==> src/rtl/fp16_pkg.sv <==
// ============================================================================
// Module   : fp16_pkg
// Purpose  : Shared fp16 field geometry, scheduler FSM state type and field
//            extraction helpers for the fp16 alignment scheduler.
// Revision : 1.0 - initial release
// ============================================================================
`default_nettype none

package fp16_pkg;

    localparam int FP16_EXP_W    = 5;
    localparam int FP16_MANT_W   = 10;
    localparam int FP16_SIGN_BIT = 15;
    localparam int FP16_EXP_MSB  = 14;
    localparam int FP16_EXP_LSB  = 10;

    typedef enum logic [1:0] {
        IDLE  = 2'd0,
        ALIGN = 2'd1,
        RESP  = 2'd2
    } fsm_state_t;

    function automatic logic [FP16_EXP_W-1:0] fp16_exp(input logic [15:0] op);
        return op[FP16_EXP_MSB:FP16_EXP_LSB];
    endfunction

    function automatic logic [FP16_MANT_W-1:0] fp16_mant(input logic [15:0] op);
        return op[FP16_MANT_W-1:0];
    endfunction

endpackage

`default_nettype wire

==> src/rtl/fp16_rr_arb2.sv <==
// ============================================================================
// Module   : fp16_rr_arb2
// Purpose  : Two-way round-robin arbiter. A lone request is granted directly;
//            on a tie the requester that was NOT granted last wins.
// Ports    : req[1:0]  - request vector
//            last_gnt  - index of the requester granted most recently
//            gnt[1:0]  - one-hot grant (all zero when no request)
// Revision : 1.0 - initial release
// ============================================================================
`default_nettype none

module fp16_rr_arb2 (
    input  logic [1:0] req,
    input  logic       last_gnt,
    output logic [1:0] gnt
);

    always_comb begin
        gnt = 2'b00;
        case (req)
            2'b01:   gnt = 2'b01;
            2'b10:   gnt = 2'b10;
            2'b11:   gnt = last_gnt ? 2'b01 : 2'b10;
            default: gnt = 2'b00;
        endcase
    end

endmodule

`default_nettype wire

==> src/rtl/fp16_align_sched.sv <==
// ============================================================================
// Module   : fp16_align_sched
// Purpose  : Schedules operand pairs from two requesters onto one external
//            combinational fp16 alignment unit and returns the aligned result
//            with a ready/valid response handshake.
//            IDLE -> (accept) -> ALIGN -> RESP -> (rsp handshake) -> IDLE
// Ports    : clk, rst_n (async, active low)
//            req{0,1}_valid/ready, req{0,1}_opa/opb  - requester side
//            aln_exp_a/b, aln_mant_a/b               - registered unit drive
//            aln_mant_a_out/b_out, aln_exp_out,
//            aln_sticky, aln_exc                     - unit results
//            rsp_valid/ready, rsp_id, rsp_*          - response side
//            exc_count[7:0]                          - optional, see below
// Config   : FP16_ALIGN_SCHED_EXC_CNT_EN adds exc_count, a saturating count of
//            response handshakes carrying rsp_exc=1.
// Revision : 1.0 - initial release
// ============================================================================
`default_nettype none

module fp16_align_sched
    import fp16_pkg::*;
(
    input  logic                   clk,
    input  logic                   rst_n,

    input  logic                   req0_valid,
    input  logic                   req1_valid,
    output logic                   req0_ready,
    output logic                   req1_ready,
    input  logic [15:0]            req0_opa,
    input  logic [15:0]            req0_opb,
    input  logic [15:0]            req1_opa,
    input  logic [15:0]            req1_opb,

    output logic [FP16_EXP_W-1:0]  aln_exp_a,
    output logic [FP16_EXP_W-1:0]  aln_exp_b,
    output logic [FP16_MANT_W-1:0] aln_mant_a,
    output logic [FP16_MANT_W-1:0] aln_mant_b,
    input  logic [FP16_MANT_W-1:0] aln_mant_a_out,
    input  logic [FP16_MANT_W-1:0] aln_mant_b_out,
    input  logic [FP16_EXP_W-1:0]  aln_exp_out,
    input  logic                   aln_sticky,
    input  logic                   aln_exc,

    output logic                   rsp_valid,
    input  logic                   rsp_ready,
    output logic                   rsp_id,
    output logic [FP16_MANT_W-1:0] rsp_mant_a,
    output logic [FP16_MANT_W-1:0] rsp_mant_b,
    output logic [FP16_EXP_W-1:0]  rsp_exp,
    output logic                   rsp_sticky,
    output logic                   rsp_exc,
    output logic                   rsp_sign_a,
    output logic                   rsp_sign_b
`ifdef FP16_ALIGN_SCHED_EXC_CNT_EN
    ,
    output logic [7:0]             exc_count
`endif
);

    fsm_state_t             r_state;
    fsm_state_t             w_next_state;

    logic                   r_last_gnt;
    logic [1:0]             w_gnt;
    logic                   w_accept;
    logic                   w_sel_id;
    logic [15:0]            w_sel_opa;
    logic [15:0]            w_sel_opb;
    logic                   w_rsp_fire;

    logic [FP16_EXP_W-1:0]  r_aln_exp_a;
    logic [FP16_EXP_W-1:0]  r_aln_exp_b;
    logic [FP16_MANT_W-1:0] r_aln_mant_a;
    logic [FP16_MANT_W-1:0] r_aln_mant_b;
    logic                   r_sign_a;
    logic                   r_sign_b;
    logic                   r_id;
    logic [FP16_MANT_W-1:0] r_rsp_mant_a;
    logic [FP16_MANT_W-1:0] r_rsp_mant_b;
    logic [FP16_EXP_W-1:0]  r_rsp_exp;
    logic                   r_rsp_sticky;
    logic                   r_rsp_exc;

    // Requests only compete while IDLE, so a grant outside IDLE can never
    // turn into a ready or an accept.
    fp16_rr_arb2 u_arb (
        .req      ({req1_valid, req0_valid}),
        .last_gnt (r_last_gnt),
        .gnt      (w_gnt)
    );

    assign w_accept   = (r_state == IDLE) && (w_gnt != 2'b00);
    assign w_sel_id   = w_gnt[1];
    assign w_sel_opa  = w_sel_id ? req1_opa : req0_opa;
    assign w_sel_opb  = w_sel_id ? req1_opb : req0_opb;
    assign w_rsp_fire = (r_state == RESP) && rsp_ready;

    assign req0_ready = (r_state == IDLE) && w_gnt[0];
    assign req1_ready = (r_state == IDLE) && w_gnt[1];

    // ------------------------------------------------------------------
    // FSM
    // ------------------------------------------------------------------
    always_ff @(posedge clk or negedge rst_n) begin
        if (!rst_n) begin
            r_state <= IDLE;
        end else begin
            r_state <= w_next_state;
        end
    end

    always_comb begin
        w_next_state = r_state;
        case (r_state)
            IDLE:    if (w_accept)   w_next_state = ALIGN;
            ALIGN:                   w_next_state = RESP;
            RESP:    if (rsp_ready)  w_next_state = IDLE;
            default:                 w_next_state = IDLE;
        endcase
    end

    // ------------------------------------------------------------------
    // Datapath: operand capture on accept, result capture in ALIGN.
    // Result registers are only written in ALIGN, so they stay frozen for
    // as long as RESP is back-pressured.
    // ------------------------------------------------------------------
    always_ff @(posedge clk or negedge rst_n) begin
        if (!rst_n) begin
            r_last_gnt   <= 1'b1;
            r_aln_exp_a  <= '0;
            r_aln_exp_b  <= '0;
            r_aln_mant_a <= '0;
            r_aln_mant_b <= '0;
            r_sign_a     <= 1'b0;
            r_sign_b     <= 1'b0;
            r_id         <= 1'b0;
            r_rsp_mant_a <= '0;
            r_rsp_mant_b <= '0;
            r_rsp_exp    <= '0;
            r_rsp_sticky <= 1'b0;
            r_rsp_exc    <= 1'b0;
        end else begin
            if (w_accept) begin
                r_aln_exp_a  <= fp16_exp(w_sel_opa);
                r_aln_exp_b  <= fp16_exp(w_sel_opb);
                r_aln_mant_a <= fp16_mant(w_sel_opa);
                r_aln_mant_b <= fp16_mant(w_sel_opb);
                r_sign_a     <= w_sel_opa[FP16_SIGN_BIT];
                r_sign_b     <= w_sel_opb[FP16_SIGN_BIT];
                r_id         <= w_sel_id;
                r_last_gnt   <= w_sel_id;
            end
            if (r_state == ALIGN) begin
                r_rsp_mant_a <= aln_mant_a_out;
                r_rsp_mant_b <= aln_mant_b_out;
                r_rsp_exp    <= aln_exp_out;
                r_rsp_sticky <= aln_sticky;
                r_rsp_exc    <= aln_exc;
            end
        end
    end

    assign aln_exp_a  = r_aln_exp_a;
    assign aln_exp_b  = r_aln_exp_b;
    assign aln_mant_a = r_aln_mant_a;
    assign aln_mant_b = r_aln_mant_b;

    assign rsp_valid  = (r_state == RESP);
    assign rsp_id     = r_id;
    assign rsp_mant_a = r_rsp_mant_a;
    assign rsp_mant_b = r_rsp_mant_b;
    assign rsp_exp    = r_rsp_exp;
    assign rsp_sticky = r_rsp_sticky;
    assign rsp_exc    = r_rsp_exc;
    assign rsp_sign_a = r_sign_a;
    assign rsp_sign_b = r_sign_b;

`ifdef FP16_ALIGN_SCHED_EXC_CNT_EN
    logic [7:0] r_exc_count;

    always_ff @(posedge clk or negedge rst_n) begin
        if (!rst_n) begin
            r_exc_count <= 8'd0;
        end else if (w_rsp_fire && r_rsp_exc && (r_exc_count != 8'hFF)) begin
            r_exc_count <= r_exc_count + 8'd1;
        end
    end

    assign exc_count = r_exc_count;
`else
    // Handshake strobe only feeds the optional counter.
    logic w_unused;
    assign w_unused = w_rsp_fire;
`endif

endmodule

`default_nettype wire

==> config.mk <==
export PLATFORM = asap7
export DESIGN_NAME = fp16_align_sched
export DESIGN_NICKNAME = d
export VERILOG_FILES = /design/src/rtl/fp16_pkg.sv /design/src/rtl/fp16_rr_arb2.sv /design/src/rtl/fp16_align_sched.sv
export SDC_FILE = /design/constraint.sdc
export NUM_CORES = 1
export LEC_CHECK = 0
export ABC_AREA = 1
export BUFFER_PORTS_ARGS = -buffer_cell BUFx2_ASAP7_75t_R
export CORE_MARGIN = 0.75
export CORE_UTILIZATION = 54
export CORNER = WC
export DETAILED_ROUTE_END_ITERATION = 16
export PLACE_DENSITY = 0.87
export SLEW_MARGIN = 20
export SYNTH_ARGS = -nofsm -noshare
export SYNTH_HDL_FRONTEND = slang
export SYNTH_SLANG_ARGS = --single-unit
==> constraint.sdc <==
# times in ps, capacitances in fF
create_clock -name clk -period 900 [get_ports clk]
set_input_delay 180 -clock clk [delete_from_list [all_inputs] [get_ports clk]]
set_output_delay 180 -clock clk [all_outputs]
set_load 2 [all_outputs]
==> results of run 1 <==
-- metal layers --
layer  wire (um)  global-route usage [%]  vias up
M7             0                       0        -
M5            75                    4.93        0
M4           130                    2.98       97
M3           568                    23.1      330
M6             0                       0        0
M1             -                       -     1528
M2           366                    24.7     2121
-- cells in the mapped netlist (all sizes together) --
library cell   n  area share (%)
OAI21         98              23
INV           66             5.8
DFFASRHQN     63              48
AOI21         33             7.7
AND3          28             4.9
AO21          27             4.7
BUF           26             4.1
NAND2          6             1.2
NOR2           3            0.76
OR3            1            0.17
TIEHI          1           0.087
-- cell type report --
cell class                 instances  area, sq um  share of cell area [%]
clock buffer                      11         1.04                    1.54
tie                               63         2.76                    4.10
sequential                        63         23.9                    35.5
multi-input combinational        196         21.1                    31.4
timing repair buffer             172         13.0                    19.4
tap                               70         2.04                    3.03
inverter                          66         2.89                    4.29
clock inverter                     5        0.481                   0.715
-- where the power goes --
group | internal [mW] | leakage, nW | switching, mW
Clock | 0.0172 | 24.2 | 0.0256
Combinational | 0.0834 | 424 | 0.130
Sequential | 0.113 | 147 | 0.0106
Total | 0.213 | 596 | 0.166
-- path summary, 6_finish.rpt --
kind,from,to,slack [ps],depth (start not counted)
worst max-delay path,r_state[0],req1_ready,272,5
worst min-delay path,rsp_id,rsp_id,83,1
worst max register to register,r_last_gnt,aln_exp_b[2],401,4
worst min register to register,rsp_id,rsp_id,83,1
max in group asynchronous,rst_n,aln_exp_a[4],602,2
min in group asynchronous,rst_n,rsp_mant_b[2],93,1
-- critical path, cell delays in order (launching register included) --
cell and delay [ps]:
DFFASRHQNx1 120, NAND2x2 80, INVx1 44, NAND2x1 51
INVx1 21, BUFx2 36
-- cells by family after synthesis --
kind of cell,count (synthesis)
AOI/OAI and AO/OA,158
buffers and inverters,92
DFF,63
and+or+nand+nor,38
other,1
-- through the flow --
| stage | worst slack, ps | cell area [sq um] | instances |
|---|---|---|---|
| CTS | 271 | 66.9 | 644 |
| finish | 272 | 67.3 | 646 |
| global route | 252 | 67.3 | 646 |
| global placement | 325 | 65.0 | 626 |
| detailed placement | 320 | 65.4 | 628 |
| floorplan | 372 | 52.7 | 414 |
-- flip-flops by register name, summed over array words and instances, names as in the netlist, 2 cells and up --
signal,count
rsp_mant_b,10
rsp_exp,5
r_state,2
rsp_mant_a,10
aln_exp_b,5
aln_mant_a,10
aln_mant_b,10
aln_exp_a,5
==> results by group, run 1 <==
Status
  • Outcome: finished clean

Timing
  • Fmax: 1.59 GHz
  • Crit path time final: 628 ps
  • Final Skew: 7.90 ps
  • Setup Total Neg Slack: 0 ps
  • Final period util: 69.7%
  • Worst-Margin Slew: ~230 ps
  • Max-slew violations: 0
  • Fin Hold WS: around 83 ps
  • RSZ-0062 raised after global routing: false
  • Max-slew headroom: between 20% and 30%
  • Endpoints failing setup: 0
  • Final Hold Vio Count: 0

GRT
  • Number of global-route vias before repair: ~4,000
  • Global-route wire length before repair: 1810 um
  • Total GRT Usage: 11.4%
  • Grt total ovfl: 0
  • Largest net degree at the start of global routing: 36

Cells and area
  • Area Growth Syn to Fin: 34.5%
  • Commonest non-fill, non-tap cell in the layout: BUFx2
  • Fin util: roughly 74%
  • Fill cells: 502
  • Antenna cell count: 0
  • Commonest cells after routing, fill and taps aside: BUFx2, OAI21x1, INVx1
  • Share of cells above drive strength 1: 33.2%
  • Final #Nets: 667

Yosys
  • Post-Syn Area: 50.0 sq um
  • Post-synthesis area per instance: 0.142 sq um
  • Synth Register Bits: 63
  • Distinct cells, synth: 16
  • YS warnings: 1
  • Cells after Synth: 352
  • Adder-cell share of the synthesized area: 0%
  • XOR/XNOR Fraction of Synth Area: 0%
  • Register area share after synthesis: between 40% and 50%
  • Simple-Gate Fraction of Synth Area: roughly 7.0%
  • Compound-Gate Fraction of Synth Area: 35.3%
  • Largest family of logic cells by synthesized area: compound AO/OA/AOI/OAI gates

Die
  • Core region area: around 91 sq um
  • Die W: 11.1 um
  • Io pins: 159
  • DIE AREA: 124 sq um
  • Initial Util: 55.1%
  • Row Count: 35
  • Die H: 11.1 um

Pwr
  • P_leak: roughly 600 nW
  • Pwr dens: 5650 nW/um^2
  • VDD IR max: between 2 and 2.5 mV
  • Final Total Pwr: 0.380 mW

Clocking
  • H-tree levels: 3
  • Setup Fix Bufs, Post-CTS: 0
  • Worst-Skew Late Latency: 92 ps
  • Num CTS Buffers: 9
  • CTS Hold Bufs: 0
  • Clock sink total: 63
  • CTS tree: built
  • Clock Path Buffers: 2
  • Post_cts resized: 0
  • Register clock-pin slew on the reported worst setup and hold paths: 51 ps
  • CTS root buf: BUFx2

Setup path
  • CP arrival: around 450 ps
  • Critical Path RT: approximately 720 ps
  • CP Max Fanout: 14
  • Crit start category: flip-flop
  • Setup crit end kind: primary output
  • Critical path class: flip-flop to primary output

Place
  • Buffers on Ports: 158
  • Final Wtd Congestion: 0.536
  • Post-DP HPWL: 897 um

Routing
  • Via density: between 6 and 7
  • DR WL/cell: 1.77 um
  • Routed vias: 4,076
  • Detailed Route Iter0 Violations: 73
  • Initial DRT Pass Iterations: 4
  • Post-Route WL: 1140 um
  • Detail Route Antenna Nets: 0
  • Post-route DRC: 0

Job
  • MaxCap Viol Count: 0

Worst hold path
  • Hold WC Path Type: flip-flop to flip-flop
(Power assumes the default switching activity.)
==> run 2, diff against run 1 <==
--- a/config.mk
+++ b/config.mk
@@ -5,13 +5,13 @@
 export SDC_FILE = /design/constraint.sdc
 export NUM_CORES = 1
 export LEC_CHECK = 0
-export ABC_AREA = 1
+export ABC_AREA = 0
 export BUFFER_PORTS_ARGS = -buffer_cell BUFx2_ASAP7_75t_R
 export CORE_MARGIN = 0.75
-export CORE_UTILIZATION = 54
+export CORE_UTILIZATION = 49
 export CORNER = WC
 export DETAILED_ROUTE_END_ITERATION = 16
-export PLACE_DENSITY = 0.87
+export PLACE_DENSITY = 0.82
 export SLEW_MARGIN = 20
 export SYNTH_ARGS = -nofsm -noshare
 export SYNTH_HDL_FRONTEND = slang
==> constraint.sdc (replaced) <==
# times in ps, capacitances in fF
create_clock -name clk -period 635 [get_ports clk]
set_input_delay 127 -clock clk [delete_from_list [all_inputs] [get_ports clk]]
set_output_delay 127 -clock clk [all_outputs]
set_load 2 [all_outputs]
==> run 2 against run 1 <==
Clock power rose by 56%. Total power rose by 36%. First-iteration DRC count rose by 9.6%. Flip-flop and latch count did not move. Critical path type unchanged. Critical endpoint is now req0_ready. Largest cell class unchanged.
==> results by group, run 2 <==
Cells and area
  • Share of cells above drive strength 1: 47.0%
  • Design Area, Final: 62.0 sq um
  • Antenna cell count: 0
  • Commonest non-fill, non-tap cell in the layout: BUFx2
  • Fill cells: 496
  • Fin util: 69.0%
  • Commonest cells after routing, fill and taps aside: BUFx2, INVx1, DFFASRHQNx1, TIEHIx1, AO21x1
  • Sequential cell area: 23.9 sq um
  • Area Growth Syn to Fin: 38.6%
  • Area of the multi-input gates: 16.4 sq um
  • Final Instance Count excl. Fillers: a little over 600
  • Final #Nets: 625

Timing
  • Worst-Margin Slew: 185 ps
  • Final Hold Vio Count: 0
  • Setup Total Neg Slack: 0 ps
  • Final period util: 75.4%
  • Endpoints failing setup: 0
  • RSZ-0062 raised after global routing: false
  • Final Skew: 9.71 ps
  • Fin Hold WS: 21.1 ps
  • Fin worst setup slack: roughly 160 ps
  • Max-slew headroom: 42.1%
  • Fmax: around 2.1 GHz
  • Max-slew violations: 0
  • Crit path time final: between 400 and 500 ps

Setup path
  • CP Max Fanout: 4
  • Setup crit end kind: primary output
  • Critical path class: flip-flop to primary output
  • CP arrival: approximately 350 ps
  • Critical Path RT: slightly above 500 ps
  • CP max stage cell: DFFASRHQNx1
  • Crit start category: flip-flop
  • Critical path cell sequence: AND3x1 -> AND2x2 -> BUFx2
  • CP peak stage delay: 132 ps
  • R2r setup slk: 199 ps

Clocking
  • Clock Path Buffers: 2
  • Setup Fix Bufs, Post-CTS: 0
  • Post_cts resized: 0
  • Register clock-pin slew on the reported worst setup and hold paths: 50 ps
  • Clock sink total: 63
  • CTS root buf: BUFx2
  • H-tree levels: 3
  • Worst-Skew Late Latency: 93 ps
  • CTS tree: built
  • Num CTS Buffers: 9
  • CTS Hold Bufs: 0

Routing
  • M4 routed WL: 123 um
  • Post-Route WL: 977 um
  • Post-route DRC: 0
  • M3 wire len: about 440 um
  • DR WL/cell: 1.62 um
  • Detail Route Antenna Nets: 0
  • Wl on M2: between 300 and 400 um
  • Initial DRT Pass Iterations: 3
  • Detailed Route Iter0 Violations: 80
  • Routed vias: roughly 3,500
  • Via density: 5.72

Place
  • Buffers on Ports: 158
  • Area post-placement: 59.7 sq um
  • DP Cell Count: 586
  • Final Wtd Congestion: 0.548
  • Post-DP HPWL: around 730 um
  • DP Worst Slack: 195 ps

GRT
  • Largest net degree at the start of global routing: 51
  • Grt total ovfl: 0
  • Global-route wire length before repair: 1570 um
  • Number of global-route vias before repair: 3,643
  • Total GRT Usage: roughly a tenth

Pwr
  • P_leak: approximately 560 nW
  • Final Total Pwr: 0.517 mW
  • Pwr dens: about 8300 nW/um^2
  • VDD IR max: 2.70 mV

Die
  • Die W: 11.1 um
  • Io pins: 159
  • Initial Util: 49.8%
  • Row Count: 35
  • DIE AREA: 122 sq um
  • Die H: between 10 and 15 um
  • Core region area: 89.8 sq um

Yosys
  • YS warnings: 1
  • Largest family of logic cells by synthesized area: compound AO/OA/AOI/OAI gates
  • Top cells by count, synth: INVx1, DFFASRHQNx1, AO21x1
  • XOR/XNOR Fraction of Synth Area: 0%
  • Synth Register Bits: 63
  • Simple-Gate Fraction of Synth Area: 13.2%
  • Dominant cell type by area after synthesis: DFFASRHQNx1
  • Distinct cells, synth: 19
  • Post-Syn Area: 44.7 sq um
  • Post-synthesis area per instance: 0.145 sq um
  • Cells after Synth: between 300 and 400
  • Register area share after synthesis: 53.4%
  • Synth area leaders: DFFASRHQNx1, AO21x1, OA22x2
  • Compound-Gate Fraction of Synth Area: approximately a quarter
  • Top cell type's share of synthesized area: 53.4%
  • Adder-cell share of the synthesized area: 0%
  • Synth async-reset ratio: 100%
  • Most common cell in the netlist: INVx1
  • Top FF cell, synth: DFFASRHQNx1

Worst hold path
  • Hold WC Path Type: input port to async pin

Job
  • MaxCap Viol Count: 0

Status
  • Outcome: finished clean
-- run 2: cell types whose count changed in the layout (fill, tap and decap cells not counted), moves of 4 or more --
| cell | change |
|---|---|
| AND2x2 | +34 |
| AND3x1 | -27 |
| AO21x1 | +34 |
| AOI21x1 | -33 |
| BUFx2 | -5 |
| NAND2x1 | -4 |
| NOR2x1 | +27 |
| OA22x2 | +32 |
| OAI21x1 | -97 |
-- run 2: metal layers --
layer,vias to the layer above,share of wire [%],GRT usage (%)
M7,-,0,0
M6,0,0,0
M5,0,5.8,4.07
M4,80,13,4.67
M3,269,45,18.9
M2,1752,36,21.4
M1,1355,-,-
-- run 2: cell type report --
| class | count | area share (%) |
|---|---|---|
| inverters | 65 | 4.61 |
| clock inverters | 1 | 0.118 |
| repair buffers | 164 | 19.9 |
| tie cells | 63 | 4.44 |
| multi-input cells | 163 | 26.4 |
| flip-flops and latches | 63 | 38.5 |
| clock buffers | 15 | 2.68 |
| well taps | 70 | 3.29 |
-- run 2: cells by family (layout without fill, tap and decap cells) --
| group | count (synthesis) | in the layout |
|---|---|---|
| compound gates | 97 | 97 |
| buf+inv | 82 | 245 |
| flops | 63 | 63 |
| other cells | 1 | 63 |
| simple gates | 66 | 66 |
-- run 2: path summary, 6_finish.rpt --
path,startpoint,to,cells after the start
hold reg to reg,rsp_id,rsp_id,2
setup / recovery,r_state[0],req0_ready,3
min in group clk,aln_mant_b_out[5],rsp_mant_b[5],2
max in group asynchronous,rst_n,r_last_gnt,3
hold / removal,rst_n,aln_mant_a[7],1
setup reg to reg,r_state[0],aln_mant_b[9],5
-- run 2: critical path: cells and delay by family (launching register included) --
family	cells	cell delay (ps)
buffers and inverters	1	31
flip-flops	1	132
AND/OR/NAND/NOR	2	95
-- run 2: power by group --
part / internal, mW / switching (mW) / total, mW
sequential: 0.163 / 0.0247 / 0.188
combinational: 0.132 / 0.130 / 0.262
clock: 0.0354 / 0.0314 / 0.0669
==> run 3, diff against run 2 <==
--- a/config.mk
+++ b/config.mk
@@ -8,10 +8,10 @@
 export ABC_AREA = 0
 export BUFFER_PORTS_ARGS = -buffer_cell BUFx2_ASAP7_75t_R
 export CORE_MARGIN = 0.75
-export CORE_UTILIZATION = 49
+export CORE_UTILIZATION = 44
 export CORNER = WC
 export DETAILED_ROUTE_END_ITERATION = 16
-export PLACE_DENSITY = 0.82
+export PLACE_DENSITY = 0.78
 export SLEW_MARGIN = 20
 export SYNTH_ARGS = -nofsm -noshare
 export SYNTH_HDL_FRONTEND = slang
==> constraint.sdc (replaced) <==
# times in ps, capacitances in fF
create_clock -name clk -period 420 [get_ports clk]
set_input_delay 84 -clock clk [delete_from_list [all_inputs] [get_ports clk]]
set_output_delay 84 -clock clk [all_outputs]
set_load 2 [all_outputs]
==> run 3 against run 2 <==
Critical endpoint unchanged. Flip-flop and latch count unchanged. Die area up 9.8%. Highest routed layer unchanged. Via count up 3.8%. Register-to-register slack worse by 160 ps. First-iteration DRC count up 18%. Non-clock buffer count up 6. Utilization down 6.7 points. Largest cell class unchanged. Sequential share of layout area down 0.33 points. Largest power group unchanged. Count of clock-buffer cells in the layout unchanged. Worst hold slack worse by 8.4 ps.
==> results by group, run 3 (synthesis results as in run 2) <==
Status
  • Outcome: finished clean

Routing
  • Post-route DRC: 0
  • Detailed Route Iter0 Violations: 94
  • Detail Route Antenna Nets: 0
  • Routed vias: roughly 3,600
  • DR WL/cell: 1.59 um
  • Via density: 5.84
  • Initial DRT Pass Iterations: 3
  • Post-Route WL: 974 um

Timing
  • Fin worst setup slack: 14.1 ps
  • Final Hold Vio Count: 0
  • Max-slew violations: 0
  • Max-slew headroom: 41.5%
  • Crit path time final: 406 ps
  • Fmax: 2.46 GHz
  • Worst-Margin Slew: 187 ps
  • Final period util: 96.6%
  • Endpoints failing setup: 0
  • Final Skew: 8.00 ps
  • RSZ-0062 raised after global routing: true

Die
  • Initial Util: 44.6%
  • Die H: approximately 12 um
  • DIE AREA: ~130 sq um
  • Row Count: 37
  • Io pins: 159
  • Core region area: 100 sq um
  • Die W: around 12 um

GRT
  • Largest net degree at the start of global routing: 56
  • Global-route wire length before repair: 1610 um
  • Number of global-route vias before repair: 3,727
  • Grt total ovfl: 0
  • Total GRT Usage: 9.15%

Cells and area
  • Commonest non-fill, non-tap cell in the layout: BUFx2
  • Design Area, Final: 62.5 sq um
  • Final Instance Count excl. Fillers: just over 600
  • Final #Nets: around 630
  • Area Growth Syn to Fin: 39.8%
  • Commonest cells after routing, fill and taps aside: BUFx2, INVx1, DFFASRHQNx1, TIEHIx1, AO21x1
  • Fin util: approximately 62%
  • Share of cells above drive strength 1: 47.6%
  • Antenna cell count: 0

Clocking
  • Clock sink total: 63
  • Register clock-pin slew on the reported worst setup and hold paths: 48 ps
  • Num CTS Buffers: 9
  • CTS root buf: BUFx2
  • CTS tree: built
  • Clock Path Buffers: 2
  • H-tree levels: 3
  • Worst-Skew Late Latency: 92 ps

Place
  • Buffers on Ports: about 160
  • Area post-placement: roughly 60 sq um
  • Post-DP HPWL: ~740 um
  • Final Wtd Congestion: 0.547
  • DP Worst Slack: 52.4 ps
  • DP Cell Count: 592

Setup path
  • Setup crit end kind: primary output
  • Critical Path RT: 336 ps
  • R2R depth: 6
  • Crit start category: flip-flop
  • CP arrival: 322 ps
  • Critical path class: flip-flop to primary output
  • CP Max Fanout: 2

Pwr
  • Pwr dens: between 10,000 and 15,000 nW/um^2
  • VDD IR max: 4.48 mV
  • P_leak: 569 nW
  • Final Total Pwr: 0.788 mW

Job
  • MaxCap Viol Count: 0

Worst hold path
  • Hold path depth: 2
  • Hold WC Path Type: input port to flip-flop
==> run 3: area by class of cell <==
type                       instances  area, sq um
multi-input combinational        163         16.4
inverter                          65         2.86
timing repair buffer             170         12.8
tap                               74         2.16
clock inverter                     1       0.0729
tie                               63         2.76
sequential                        63         23.9
clock buffer                      15         1.59
fill                             572         37.8
==> run 3: report_power, final <==
| group | internal, mW | switching [mW] | leakage, nW |
|---|---|---|---|
| Clock | 0.0507 | 0.0469 | 27.5 |
| Combinational | 0.207 | 0.200 | 386 |
| Sequential | 0.247 | 0.0351 | 156 |
| Total | 0.505 | 0.282 | 569 |
==> run 3: repair_timing <==
item,CTS,global route
pin swaps,1,0
setup buffers,4,1
endpoints found under the setup margin,2,3
resized for setup,1,7
hold endpoints to repair,22,0
hold buffers,1,0
==> run 3: per-layer routing <==
metal	vias up	GRT usage, %	wire length, um
M7	-	0	0
M6	0	0	0
M5	0	4.14	55
M4	87	4.40	142
M3	295	17.1	434
M2	1837	19.8	341
M1	1367	-	-
==> run 3: critical path, cell delays in order, from the launching register on <==
cell and delay [ps]:
DFFASRHQNx1 97, BUFx3 34, AND3x1 39, AND2x2 34, BUFx6f 25
==> run 3: final timing paths <==
path	startpoint	end	slack, ps
setup / recovery	r_state[0]	req0_ready	14
hold / removal	aln_sticky	rsp_sticky	13
setup reg to reg	r_state[0]	aln_mant_b[3]	38
hold reg to reg	rsp_id	rsp_id	103
max in group asynchronous	rst_n	aln_mant_b[9]	272
min in group asynchronous	rst_n	aln_mant_a[3]	15
==> run 3: through the flow <==
| step | TNS, ps | hold WS, ps |
|---|---|---|
| 2_1_floorplan | 0 | 41.2 |
| 3_3_place_gp | 0 | 102 |
| 3_5_place_dp | 0 | 103 |
| 4_1_cts | 0 | 8.58 |
| 5_1_grt | -15.8 | 0.506 |
| 6_report | 0 | 12.7 |
